[config.mk]
export PLATFORM = asap7
export DESIGN_NAME = multicycle_ctrl
export DESIGN_NICKNAME = d
export VERILOG_FILES = /design/src/rtl/multicycle_ctrl.sv
export SDC_FILE = /design/constraint.sdc
export NUM_CORES = 1
export LEC_CHECK = 0
export BUFFER_PORTS_ARGS = -buffer_cell BUFx2_ASAP7_75t_R
export CAP_MARGIN = 25
export CORE_MARGIN = 1
export CORE_UTILIZATION = 57
export CORNER = WC
export CTS_CLUSTER_SIZE = 40
export DETAILED_ROUTE_END_ITERATION = 6
export PLACE_DENSITY = 0.84
export SLEW_MARGIN = 0
export SYNTH_ARGS = -nofsm -noshare
export SYNTH_HDL_FRONTEND = slang
export SYNTH_SLANG_ARGS = --single-unit
[constraint.sdc]
# times in ps, capacitances in fF
create_clock -name clk -period 850 [get_ports clk]
set_input_delay 85 -clock clk [delete_from_list [all_inputs] [get_ports clk]]
set_output_delay 85 -clock clk [all_outputs]
set_load 0.5 [all_outputs]
[src/rtl/multicycle_ctrl.sv]
// multicycle_ctrl: IF->ID->EX->[MEM]->WB core sequencer with handshakes and trap.
// Optional EX watchdog enabled by defining MC_EX_TIMEOUT_EN.
module multicycle_ctrl #(
  parameter int pcmux_N = 4,
  parameter int wbmux_N = 4,
  parameter int TO_W    = 8
) (
  input  logic                       clk,
  input  logic                       rst,
  input  logic [6:0]                 opcode,
  input  logic                       imem_valid,
  input  logic                       exdone,
  input  logic                       br_taken,
  input  logic                       dmem_ready,
  output logic                       instrre,
  output logic                       regre,
  output logic                       exstart,
  output logic                       memre,
  output logic                       memwe,
  output logic                       regwe,
  output logic                       pcnextctl,
  output logic [$clog2(pcmux_N)-1:0] pcmuxctl,
  output logic [$clog2(wbmux_N)-1:0] wbsel,
  output logic                       trap,
  output logic [2:0]                 state_o
);

  localparam int PW = $clog2(pcmux_N);
  localparam int WW = $clog2(wbmux_N);

  localparam logic [6:0] OP_LOAD  = 7'h03;
  localparam logic [6:0] OP_STORE = 7'h23;
  localparam logic [6:0] OP_BR    = 7'h63;
  localparam logic [6:0] OP_JAL   = 7'h6F;
  localparam logic [6:0] OP_JALR  = 7'h67;
  localparam logic [6:0] OP_OP    = 7'h33;
  localparam logic [6:0] OP_OPIMM = 7'h13;
  localparam logic [6:0] OP_LUI   = 7'h37;
  localparam logic [6:0] OP_AUIPC = 7'h17;

  typedef enum logic [2:0] {
    S_IF   = 3'd0,
    S_ID   = 3'd1,
    S_EX   = 3'd2,
    S_MEM  = 3'd3,
    S_WB   = 3'd4,
    S_TRAP = 3'd5
  } state_t;

  if (pcmux_N < 4 || wbmux_N < 4 || TO_W < 1) begin : g_param_chk
    $error("multicycle_ctrl: pcmux_N/wbmux_N must be >= 4, TO_W >= 1");
  end

  state_t          st_q;
  state_t          st_d;
  logic [6:0]      opc_q;
  logic            brt_q;
  logic            brt_d;
  logic            legal;
  logic            mem_op;
  logic [PW-1:0]   pm_wb;
  logic [WW-1:0]   ws_wb;

`ifdef MC_EX_TIMEOUT_EN
  localparam logic [TO_W-1:0] WD_LAST = ~TO_W'(1);
  logic [TO_W-1:0] wd_q;
  logic            wd_hit;

  // EX watchdog: zero outside EX, counts EX cycles that lack exdone
  always_ff @(posedge clk) begin
    if (rst || st_q != S_EX) begin
      wd_q <= '0;
    end else if (!exdone) begin
      wd_q <= wd_q + TO_W'(1);
    end
  end

  assign wd_hit = (wd_q == WD_LAST);
`endif

  assign mem_op  = (opc_q == OP_LOAD) || (opc_q == OP_STORE);
  assign state_o = st_q;

  // opcode legality check for the ID decision
  always_comb begin
    legal = 1'b0;
    case (opc_q)
      OP_LOAD, OP_STORE, OP_BR, OP_JAL, OP_JALR,
      OP_OP, OP_OPIMM, OP_LUI, OP_AUIPC: legal = 1'b1;
      default:                           legal = 1'b0;
    endcase
  end

  // branch flag as it will be after this edge, so WB sees a same-edge exdone
  always_comb begin
    brt_d = brt_q;
    if (st_q == S_EX && exdone) brt_d = br_taken;
  end

  // next-state logic; IF only accepts a fetch it has actually requested
  always_comb begin
    st_d = S_IF;
    unique case (st_q)
      S_IF:   st_d = (imem_valid && instrre) ? S_ID : S_IF;
      S_ID:   st_d = legal ? S_EX : S_TRAP;
      S_EX: begin
        if (exdone) begin
          st_d = mem_op ? S_MEM : S_WB;
        end else begin
          st_d = S_EX;
`ifdef MC_EX_TIMEOUT_EN
          if (wd_hit) st_d = S_TRAP;
`endif
        end
      end
      S_MEM:  st_d = dmem_ready ? S_WB : S_MEM;
      S_WB:   st_d = S_IF;
      S_TRAP: st_d = S_IF;
      default: st_d = S_IF;
    endcase
  end

  // pcmux and wbmux selects used on WB entry
  always_comb begin
    pm_wb = '0;
    ws_wb = '0;
    unique case (1'b1)
      (opc_q == OP_BR):   pm_wb = brt_d ? PW'(1) : PW'(0);
      (opc_q == OP_JAL):  pm_wb = PW'(1);
      (opc_q == OP_JALR): pm_wb = PW'(2);
      default:            pm_wb = '0;
    endcase
    unique case (1'b1)
      (opc_q == OP_LOAD):                        ws_wb = WW'(1);
      (opc_q == OP_JAL) || (opc_q == OP_JALR):   ws_wb = WW'(2);
      (opc_q == OP_LUI):                         ws_wb = WW'(3);
      default:                                   ws_wb = '0;
    endcase
  end

  // state, latched operands and outputs registered from the next state
  always_ff @(posedge clk) begin
    if (rst) begin
      st_q      <= S_IF;
      opc_q     <= '0;
      brt_q     <= 1'b0;
      instrre   <= 1'b0;
      regre     <= 1'b0;
      exstart   <= 1'b0;
      memre     <= 1'b0;
      memwe     <= 1'b0;
      regwe     <= 1'b0;
      pcnextctl <= 1'b0;
      trap      <= 1'b0;
      pcmuxctl  <= '0;
      wbsel     <= '0;
    end else begin
      st_q  <= st_d;
      brt_q <= brt_d;
      if (st_q == S_IF && st_d == S_ID) opc_q <= opcode;
      instrre   <= (st_d == S_IF);
      regre     <= (st_d == S_ID);
      exstart   <= (st_d == S_EX) && (st_q != S_EX);
      memre     <= (st_d == S_MEM) && (opc_q == OP_LOAD);
      memwe     <= (st_d == S_MEM) && (opc_q == OP_STORE);
      regwe     <= (st_d == S_WB) && (opc_q != OP_STORE)
                   && (opc_q != OP_BR);
      pcnextctl <= (st_d == S_WB) || (st_d == S_TRAP);
      trap      <= (st_d == S_TRAP);
      if (st_d == S_WB) begin
        pcmuxctl <= pm_wb;
        wbsel    <= ws_wb;
      end else if (st_d == S_TRAP) begin
        pcmuxctl <= PW'(3);
      end
    end
  end

endmodule
==> metrics.md, run 1 <==
| Metric | Value |
|---|---|
| CTS tree | `done` |
| Die area | `54.1 sq um` |
| Largest net degree at the start of global routing | `16` |
| R2r setup slk | `between 400 and 500 ps` |
| Max-cap viol count | `0` |
| CTS resizes | `0` |
| Final core utilization | `around two thirds` |
| Die Wd | `approximately 7.4 um` |
| Vias in the first global route | `1093` |
| Peak VDD IR | `approximately 1.1 mV` |
| CTS buffer count | `3` |
| M2 Track Usage GR | `about an eighth` |
| Post-Syn Area | `16.3 sq um` |
| Worst Hold Class | `input port to flop` |
| Global route hottest layer | `M3` |
| Levels on crit path | `5` |
| I/O pin cnt | `28` |
| Largest delay share family, worst path | `flip-flops` |
| Area growth from synthesis to final layout | `13.7%` |
| Average vias per placed instance | `6.06` |
| Setup crit end kind | `flop` |
| Final period util | `between 40% and 50%` |
| CP max stage cell | `DFFHQNx1` |
| Cts hold-fix bufs | `0` |
| Register area share after synthesis | `between 30% and 40%` |
| CP cell instances | `INVx3 -> OR4x1 -> INVx1 -> AO21x1 -> OA21x2` |
| Fin Setup TNS | `0 ps` |
| First-pass GRT wire length | `432 um` |
| Worst Path Arrival | `455 ps` |
| Slew HR | `54.0%` |
| Final WL | `roughly 260 um` |
| R2R Path End | `state_o[0]` |
| Critical path destination | `state_o[0]` |
| Max Buffers Root-to-Sink | `2` |
| Postcts setup bufs | `0` |
| Syn nets | `roughly 150` |
| RD Place Congestion | `~0.5` |
| Routed Antenna Nets | `0` |
| Max Freq | `approximately 2500 MHz` |
| Die Ht | `approximately 7.4 um` |
| Row count | `19` |
| Final HPWL DP | `between 200 and 250 um` |
| Run status | `complete, no violations` |
| Critical Path Start | `state_o[0]` |
| DR pass1 iterations | `3` |
| RSZ-0062 raised after global routing | `no` |
| Buffers & Inverters on Critical Path | `2` |
| Clk slew on worst S/H paths | `57 ps` |
| Crit path time final | `399 ps` |
| Worst-Skew Late Latency | `around 70 ps` |
| Synthesized area per cell | `between 0.1 and 0.15 sq um` |
| Cells after Synth | `roughly 130` |
| Pwr per Cell Area | `around 2500 nW/um^2` |
| Total track usage | `around 6.3%` |
| M4 usage | `~2.5%` |
| Fin. Hold Viols | `0` |
| YS warnings | `1` |
| DR DRC count | `0` |
| WL per Instance | `about 1.4 um` |
| Slew at the pin closest to its max-slew limit | `approximately 150 ps` |
| Initial core utilization | `around three fifths` |
| Synth cell types | `27` |
| Max Slew Vio Count | `0` |
| M3 Resource Use GR | `12.9%` |
| Number of buffers added on ports | `27` |
| Final nets | `approximately 160` |
| Initial drt markers | `slightly above 50` |
| Core Region | `about 27 sq um` |
| H-tree Lvls | `1` |
| Hold-critical path depth | `2` |
| CP Launch Type | `flop` |
| Synth Register Bits | `22` |
| Crit path max fanout | `13` |
| Worst Path Required | `906 ps` |
| Worst r2r path cells | `5` |
| Share of cells above drive strength 1 | `around two fifths` |
| Reg-to-reg startpoint | `state_o[0]` |
| Ant. Diodes | `0` |
| Global route overflow | `0` |
| Leak | `about 230 nW` |
| Vias | `approximately 1.1k` |
| Root buffer selected by CTS | `BUFx2` |
| Clock Sink Count | `22` |
| WS Path Type | `flop to flop` |
| Skew final | `~6.5 ps` |
| Final setup viols | `0` |
| Max stage delay on crit path | `between 100 and 150 ps` |
==> final cells by class <==
cell class,count,area (sq um)
repair buffers,27,1.97
clock buffers,4,0.335
multi-input cells,70,7.57
flip-flops and latches,22,6.42
inverters,26,1.18
fillers,144,8.57
well taps,38,1.11
==> power by group <==
part | total [mW] | switching (mW) | leakage, nW | internal [mW]
Sequential | 0.0278 | 0.00169 | 57.7 | 0.0260
Clock | 0.0116 | 0.00708 | 4.71 | 0.00451
Combinational | 0.00743 | 0.00353 | 168 | 0.00373
Total | 0.0468 | 0.0123 | 231 | 0.0343
==> per-layer routing <==
metal | up-vias | wire (um) | part of all wire, %
M7 | - | 0 | 0
M6 | 0 | 0 | 0
M5 | 0 | 17 | 6.5
M4 | 20 | 29 | 11
M3 | 71 | 121 | 46
M2 | 568 | 93 | 35
M1 | 474 | - | -
==> worst min path at each step <==
stage / startpoint / to / slack, ps
after floorplan: wbsel[0] / wbsel[0] / 82
after global placement: wbsel[0] / wbsel[0] / 86
after detailed placement: wbsel[0] / wbsel[0] / 85
after CTS: rst / brt_q / 42
after global routing: rst / wbsel[0] / 42
final: rst / wbsel[0] / 42
==> state kept, by name, indices dropped and copies added, names as in the netlist <==
name / cells
brt_q: 1
exstart: 1
instrre: 1
memre: 1
memwe: 1
opc_q: 7
pcmuxctl: 2
regre: 1
regwe: 1
state_o: 3
trap: 1
wbsel: 2
==> synthesized netlist by cell type <==
cell,instances,share of area (%)
INVx1,24,6.4
DFFHQNx1,22,39
BUFx2,12,5.4
NAND2x1,10,5.4
OA211x2,9,6.4
OR2x2,7,3.8
AO21x1,5,2.7
OR4x1,5,3.1
AND4x1,4,2.5
NOR2x1,4,2.1
OA21x2,4,2.5
OR3x1,4,2.1
OR5x1,3,2.1
AND2x2,2,1.1
AND5x1,2,1.4
AOI211x1,2,2.1
BUFx6f,2,1.8
OAI22x1,2,1.8
AND3x1,1,0.54
AND4x2,1,0.71
AND5x2,1,1.8
AO211x2,1,1.4
AOI21x1,1,0.71
AOI221x1,1,1.3
INVx2,1,0.36
INVx3,1,0.45
OAI21x1,1,0.71
==> worst register-to-register path, stage by stage, from the launching register on <==
cell and delay, ps:
DFFHQNx1 126, INVx3 24, OR4x1 109, INVx1 59, AO21x1 36, OA21x2 31
==> metrics by stage <==
stage                     total power [mW]  hold WS, ps  setup WS, ps  instance area (sq um)  std cells
final                               0.0468         42.0           451                   18.6        187
after global routing                0.0479         41.8           435                   18.6        187
after CTS                           0.0470         42.2           448                   18.6        187
after detailed placement            0.0363         84.8           452                   18.2        183
after global placement              0.0361         85.6           467                   18.2        183
after floorplan                     0.0354         82.5           483                   16.3        132
==> placed cells by master (no fill, tap or decap), drive strengths merged <==
cell | netlist | routed
OA21 | 4 | 4
AOI21 | 1 | 1
OR3 | 4 | 4
AOI221 | 1 | 1
BUF | 14 | 31
NOR2 | 4 | 4
NAND2 | 10 | 10
AND3 | 1 | 1
AND5 | 3 | 3
AOI211 | 2 | 2
AO211 | 1 | 1
OAI21 | 1 | 1
AO21 | 5 | 5
OAI22 | 2 | 2
OR5 | 3 | 3
INV | 26 | 26
AND2 | 2 | 2
DFFHQN | 22 | 22
OR2 | 7 | 7
OA211 | 9 | 9
OR4 | 5 | 5
AND4 | 5 | 5
==> logic make-up after synthesis <==
family,Yosys count,synth area share [%]
AOI/OAI and AO/OA,26,19.6
DFF,22,39.3
buffers and inverters,40,14.4
and+or+nand+nor,44,26.7
No activity file was read; power rests on OpenSTA's default activity.
==> run 2, diff against run 1 <==
--- a/config.mk
+++ b/config.mk
@@ -8,11 +8,11 @@
 export BUFFER_PORTS_ARGS = -buffer_cell BUFx2_ASAP7_75t_R
 export CAP_MARGIN = 25
 export CORE_MARGIN = 1
-export CORE_UTILIZATION = 57
+export CORE_UTILIZATION = 54
 export CORNER = WC
 export CTS_CLUSTER_SIZE = 40
 export DETAILED_ROUTE_END_ITERATION = 6
-export PLACE_DENSITY = 0.84
+export PLACE_DENSITY = 0.8
 export SLEW_MARGIN = 0
 export SYNTH_ARGS = -nofsm -noshare
 export SYNTH_HDL_FRONTEND = slang
==> constraint.sdc (replaced) <==
# times in ps, capacitances in fF
create_clock -name clk -period 412 [get_ports clk]
set_input_delay 41.2 -clock clk [delete_from_list [all_inputs] [get_ports clk]]
set_output_delay 41.2 -clock clk [all_outputs]
set_load 0.5 [all_outputs]
==> metrics.md, run 2 (synthesized netlist as in run 1, its figures left out) <==
| Metric | Value |
|---|---|
| Die Ht | `approximately 7.5 um` |
| Share of cells above drive strength 1 | `just under 40%` |
| Pwr per Cell Area | `5150 nW/um^2` |
| Final period util | `approximately 95%` |
| Worst r2r path cells | `5` |
| Run status | `complete, no violations` |
| Max-cap viol count | `0` |
| Crit path max fanout | `6` |
| Peak VDD IR | `roughly 3.6 mV` |
| Max Freq | `2560 MHz` |
| Fin. Hold Viols | `0` |
| Max Buffers Root-to-Sink | `2` |
| Core Region | `~30 sq um` |
| Commonest non-fill, non-tap cell in the layout | `BUFx2` |
| Hold wc startpoint | `opcode[1]` |
| Crit path time final | `around 390 ps` |
| Global route overflow | `0` |
| Largest net degree at the start of global routing | `16` |
| DR DRC count | `0` |
| Die Wd | `around 7.5 um` |
| Hold Path End | `opc_q[1]` |
| CTS buffer count | `3` |
| Biggest register | `opc_q` |
| R2r setup slk | `about 22 ps` |
| Reg-to-reg startpoint | `state_o[0]` |
| Final HPWL DP | `about 210 um` |
| First-pass GRT wire length | `~450 um` |
| Total track usage | `a little under 6%` |
| M4 WL post-DR | `around 18 um` |
| Final nets | `approximately 170` |
| Overall power | `0.0967 mW` |
| DR pass1 iterations | `3` |
| Initial drt markers | `24` |
| CTS resizes | `0` |
| WL per Instance | `between 1 and 1.5 um` |
| RD Place Congestion | `between 0.4 and 0.5` |
| Skew final | `6.87 ps` |
| Vias in the first global route | `1120` |
| CTS tree | `done` |
| Postcts setup bufs | `0` |
| Worst-Skew Late Latency | `around 70 ps` |
| Final WL | `around 260 um` |
| Ant. Diodes | `0` |
| M3 routed WL | `roughly 130 um` |
| WL M2 | `between 90 and 100 um` |
| Die area | `about 56 sq um` |
| Area growth from synthesis to final layout | `15.0%` |
| Commonest cells after routing, fill and taps aside | `BUFx2 (32), INVx1 (24), DFFHQNx1 (22)` |
| Leak | `~230 nW` |
| Initial core utilization | `55.4%` |
| Root buffer selected by CTS | `BUFx2` |
| Vias | `around 1.1k` |
| Clk slew on worst S/H paths | `about 59 ps` |
| RSZ-0062 raised after global routing | `no` |
| CP Launch Type | `flop` |
| Average vias per placed instance | `~6` |
| Worst Path Required | `around 460 ps` |
| Setup crit end kind | `flop` |
| Final setup viols | `0` |
| Worst Hold Class | `input port to flop` |
| Worst Path Arrival | `439 ps` |
| Slew at the pin closest to its max-slew limit | `about 130 ps` |
| WS Path Type | `flop to flop` |
| Fin Setup TNS | `0 ps` |
| Slew HR | `about three fifths` |
| Clock Sink Count | `22` |
| Max reg flops | `7` |
| H-tree Lvls | `1` |
| Max Slew Vio Count | `0` |
| Row count | `20` |
| Final core utilization | `a little under two thirds` |
| Routed Antenna Nets | `0` |
| I/O pin cnt | `28` |
| Hold-critical path depth | `2` |
| R2R Path End | `wbsel[0]` |
| Number of buffers added on ports | `27` |
-- run 2: layer usage --
metal,global-route usage (%),share of wire (%)
M7,0,0
M6,0,0
M5,2.67,5.8
M4,2.10,6.9
M3,13.0,51
M2,11.1,36
-- run 2: worst max-delay path: stages (launching register included) --
cell and delay, ps:
DFFHQNx1 127, NAND2x1 57, OR3x1 56, OAI21x1 38, OA211x2 66, AOI211x1 22
-- run 2: worst max-delay path by stage --
stage / end / depth (start not counted) / start
after detailed placement: wbsel[0] / 5 / state_o[0]
after global routing: wbsel[0] / 5 / state_o[0]
after floorplan: wbsel[1] / 6 / opc_q[1]
after CTS: wbsel[0] / 5 / state_o[0]
final: wbsel[0] / 5 / state_o[0]
after global placement: wbsel[0] / 5 / state_o[0]
-- run 2: metrics by stage --
| stage | hold WS [ps] | std cells | instance area (sq um) | setup WS, ps |
|---|---|---|---|---|
| finish | 11.7 | 191 | 18.8 | 21.6 |
| CTS | 11.1 | 191 | 18.8 | 23.8 |
| detailed placement | 82.9 | 186 | 18.4 | 37.3 |
| global route | 6.63 | 191 | 18.8 | 8.28 |
| floorplan | 74.7 | 132 | 16.3 | 45.2 |
| global placement | 83.3 | 186 | 18.4 | 38.7 |
-- run 2: area by class of cell --
type | count | area [sq um]
multi-input cells | 70 | 7.57
well taps | 40 | 1.17
fillers | 168 | 10.7
clock buffers | 4 | 0.335
repair buffers | 29 | 2.11
inverters | 26 | 1.18
flip-flops and latches | 22 | 6.42
-- run 2: report_power, final --
group / internal [mW] / total [mW] / switching [mW]
Sequential: 0.0537 / 0.0573 / 0.00355
Clock: 0.00932 / 0.0241 / 0.0148
Combinational: 0.00788 / 0.0152 / 0.00719
Total: 0.0709 / 0.0967 / 0.0256
-- run 2: repair_timing --
| action | in CTS | in global routing |
|---|---|---|
| endpoints found under the setup margin | 0 | 0 |
| hold buffers | 1 | 0 |
| endpoints found under the hold margin | 3 | 0 |
==> run 3, diff against run 2 <==
--- a/config.mk
+++ b/config.mk
@@ -5,15 +5,15 @@
 export SDC_FILE = /design/constraint.sdc
 export NUM_CORES = 1
 export LEC_CHECK = 0
+export ABC_AREA = 1
 export BUFFER_PORTS_ARGS = -buffer_cell BUFx2_ASAP7_75t_R
 export CAP_MARGIN = 25
 export CORE_MARGIN = 1
-export CORE_UTILIZATION = 54
+export CORE_UTILIZATION = 55
 export CORNER = WC
 export CTS_CLUSTER_SIZE = 40
 export DETAILED_ROUTE_END_ITERATION = 6
 export PLACE_DENSITY = 0.8
-export SLEW_MARGIN = 0
 export SYNTH_ARGS = -nofsm -noshare
 export SYNTH_HDL_FRONTEND = slang
 export SYNTH_SLANG_ARGS = --single-unit
==> metrics.md, run 3 <==
| Metric | Value |
|---|---|
| Routed Antenna Nets | `0` |
| Final HPWL DP | `257 um` |
| Commonest cells in the synthesized netlist | `INVx1 (28), DFFHQNx1 (22), NAND2x1 (19)` |
| Vias | `1298` |
| Row count | `21` |
| DR pass1 iterations | `2` |
| Synth cell types | `28` |
| Vias in the first global route | `roughly 1.3k` |
| RD Place Congestion | `approximately 0.5` |
| Ant. Diodes | `0` |
| Worst Path Arrival | `458 ps` |
| CP Launch Type | `flop` |
| DR DRC count | `0` |
| Clk pwr share | `21.0%` |
| H-tree Lvls | `1` |
| Global route overflow | `0` |
| Setup crit end kind | `flop` |
| First-pass GRT wire length | `approximately 510 um` |
| Synth Register Bits | `22` |
| Hold wc startpoint | `br_taken` |
| Final nets | `206` |
| Cells after Synth | `approximately 160` |
| Clock Sink Count | `22` |
| Max Buffers Root-to-Sink | `2` |
| Largest cells by area after synthesis | `DFFHQNx1 (33%), NAND2x1 (8.6%), AOI21x1 (7.2%)` |
| Post-Syn Area | `between 15 and 20 sq um` |
| Largest net degree at the start of global routing | `17` |
| Die Ht | `7.93 um` |
| Max-cap viol count | `0` |
| Commonest cells after routing, fill and taps aside | `BUFx2 (38), INVx1 (28), DFFHQNx1 (22)` |
| Biggest register | `opc_q` |
| Register area share after synthesis | `33.2%` |
| Die area | `roughly 63 sq um` |
| Seq pwr share | `54.8%` |
| Skew final | `between 7 and 8 ps` |
| CTS buffer count | `3` |
| Final setup viols | `0` |
| Synthesized area per cell | `roughly 0.12 sq um` |
| Peak VDD IR | `between 3 and 4 mV` |
| Crit path max fanout | `4` |
| Leak | `287 nW` |
| Run status | `complete, no violations` |
| Worst Path Required | `469 ps` |
| R2R Path End | `instrre` |
| Slew at the pin closest to its max-slew limit | `~150 ps` |
| Initial core utilization | `between 50% and 60%` |
| Worst r2r path cells | `9` |
| Hold-critical path depth | `3` |
| Total track usage | `~6.6%` |
| Root buffer selected by CTS | `BUFx2` |
| Critical Path Start | `opc_q[2]` |
| YS warnings | `1` |
| Most frequent cell after synthesis | `INVx1` |
| Max Slew Vio Count | `0` |
| Syn nets | `approximately 180` |
| Die Wd | `7.93 um` |
| CTS tree | `done` |
| Area leader, netlist | `DFFHQNx1` |
| Final WL | `298 um` |
| I/O pin cnt | `28` |
| Commonest non-fill, non-tap cell in the layout | `BUFx2` |
| Async SR Flop Fraction | `0%` |
| Initial drt markers | `16` |
| Share of cells above drive strength 1 | `roughly 39%` |
| WL per Instance | `1.27 um` |
| Final core utilization | `67.9%` |
| Worst Hold Class | `input port to flop` |
| Number of fill cells in the layout | `171` |
| Worst-Skew Late Latency | `72 ps` |
| Average vias per placed instance | `around 5.5` |
| Hold Path End | `brt_q` |
| Final period util | `between 90 and 100%` |
| Sw Pwr | `0.0330 mW` |
| WS Path Type | `flop to flop` |
| Clk slew on worst S/H paths | `58 ps` |
| Reg-to-reg startpoint | `opc_q[2]` |
| Crit path time final | `around 400 ps` |
| Max reg flops | `7` |
| Ys flop type | `DFFHQNx1` |
| Top cell type's share of synthesized area | `approximately 33%` |
| R2r setup slk | `between 10 and 15 ps` |
| Switch share | `31.3%` |
| Internal power | `about 0.072 mW` |
| Gate power share | `24.2%` |
| Pwr per Cell Area | `approximately 4700 nW/um^2` |
| Fin. Hold Viols | `0` |
| Area growth from synthesis to final layout | `17.2%` |
| Max Freq | `about 2500 MHz` |
| Number of buffers added on ports | `27` |
| Dpl cells | `~220` |
| Slew HR | `about 52%` |
| Core Region | `33.4 sq um` |
| Overall power | `between 0.1 and 0.15 mW` |
| Finished Layout Cells | `approximately 230` |
run 3: final cells by class:
cell class / instances / area [sq um] / area share (%)
repair buffers: 38 / 2.87 / 12.7
clock inverters: 1 / 0.0729 / 0.322
inverters: 35 / 1.71 / 7.52
well taps: 42 / 1.22 / 5.40
clock buffers: 3 / 0.219 / 0.965
multi-input cells: 93 / 10.2 / 44.8
flip-flops and latches: 22 / 6.42 / 28.3
run 3: power groups by stage:
stage                     registers [mW]  logic, mW  clock network (mW)
final                             0.0579     0.0255              0.0222
after global routing              0.0582     0.0270              0.0237
after CTS                         0.0582     0.0242              0.0225
after detailed placement          0.0603     0.0240                   0
after global placement            0.0602     0.0238                   0
after floorplan                   0.0601     0.0215                   0
run 3: timing repair:
item | in CTS | in global routing
gates resized for setup | 0 | 2
setup buffers | 0 | 5
setup endpoints to repair | 0 | 4
hold buffers | 1 | 0
endpoints found under the hold margin | 3 | 0
run 3: logic make-up after synthesis:
family,after synthesis,share of synthesized area (%)
AOI/OAI and AO/OA,29,17.0
DFF,22,33.2
buffers and inverters,48,14.6
and+or+nand+nor,64,35.2
run 3: critical path, cell delays in order, from the launching register on:
cell and delay, ps:
DFFHQNx1 117, BUFx3 45, NOR2x1 19, NAND2x1 19
OR2x2 48, NAND2x2 24, NOR2x2 22, AOI21x1 48
NAND2x2 25, NOR2x2 18
run 3: worst max-delay path by stage:
stage,end,slack (ps),cells past startpoint
after floorplan,instrre,18,9
after global placement,instrre,18,9
after detailed placement,instrre,6,8
after CTS,instrre,5,9
after global routing,instrre,-2,9
final,instrre,12,9
run 3: metal layers:
metal	GRT usage (%)	vias up	wire length, um
M1	-	552	-
M2	12.0	664	101
M3	14.9	65	156
M4	2.34	17	27
M5	2.93	0	11
M6	0	0	0
M7	0	-	0
run 3: metrics by stage:
step                      instance area (sq um)  setup TNS (ps)  hold slack, ps  setup WS [ps]
after CTS                                  22.1               0            2.18           5.20
final                                      22.7               0            4.11           11.6
after global routing                       22.7           -1.72            3.20          -1.72
after global placement                     21.8               0            77.4           18.5
after floorplan                            19.3               0            63.0           17.8
after detailed placement                   21.8               0            78.8           6.11
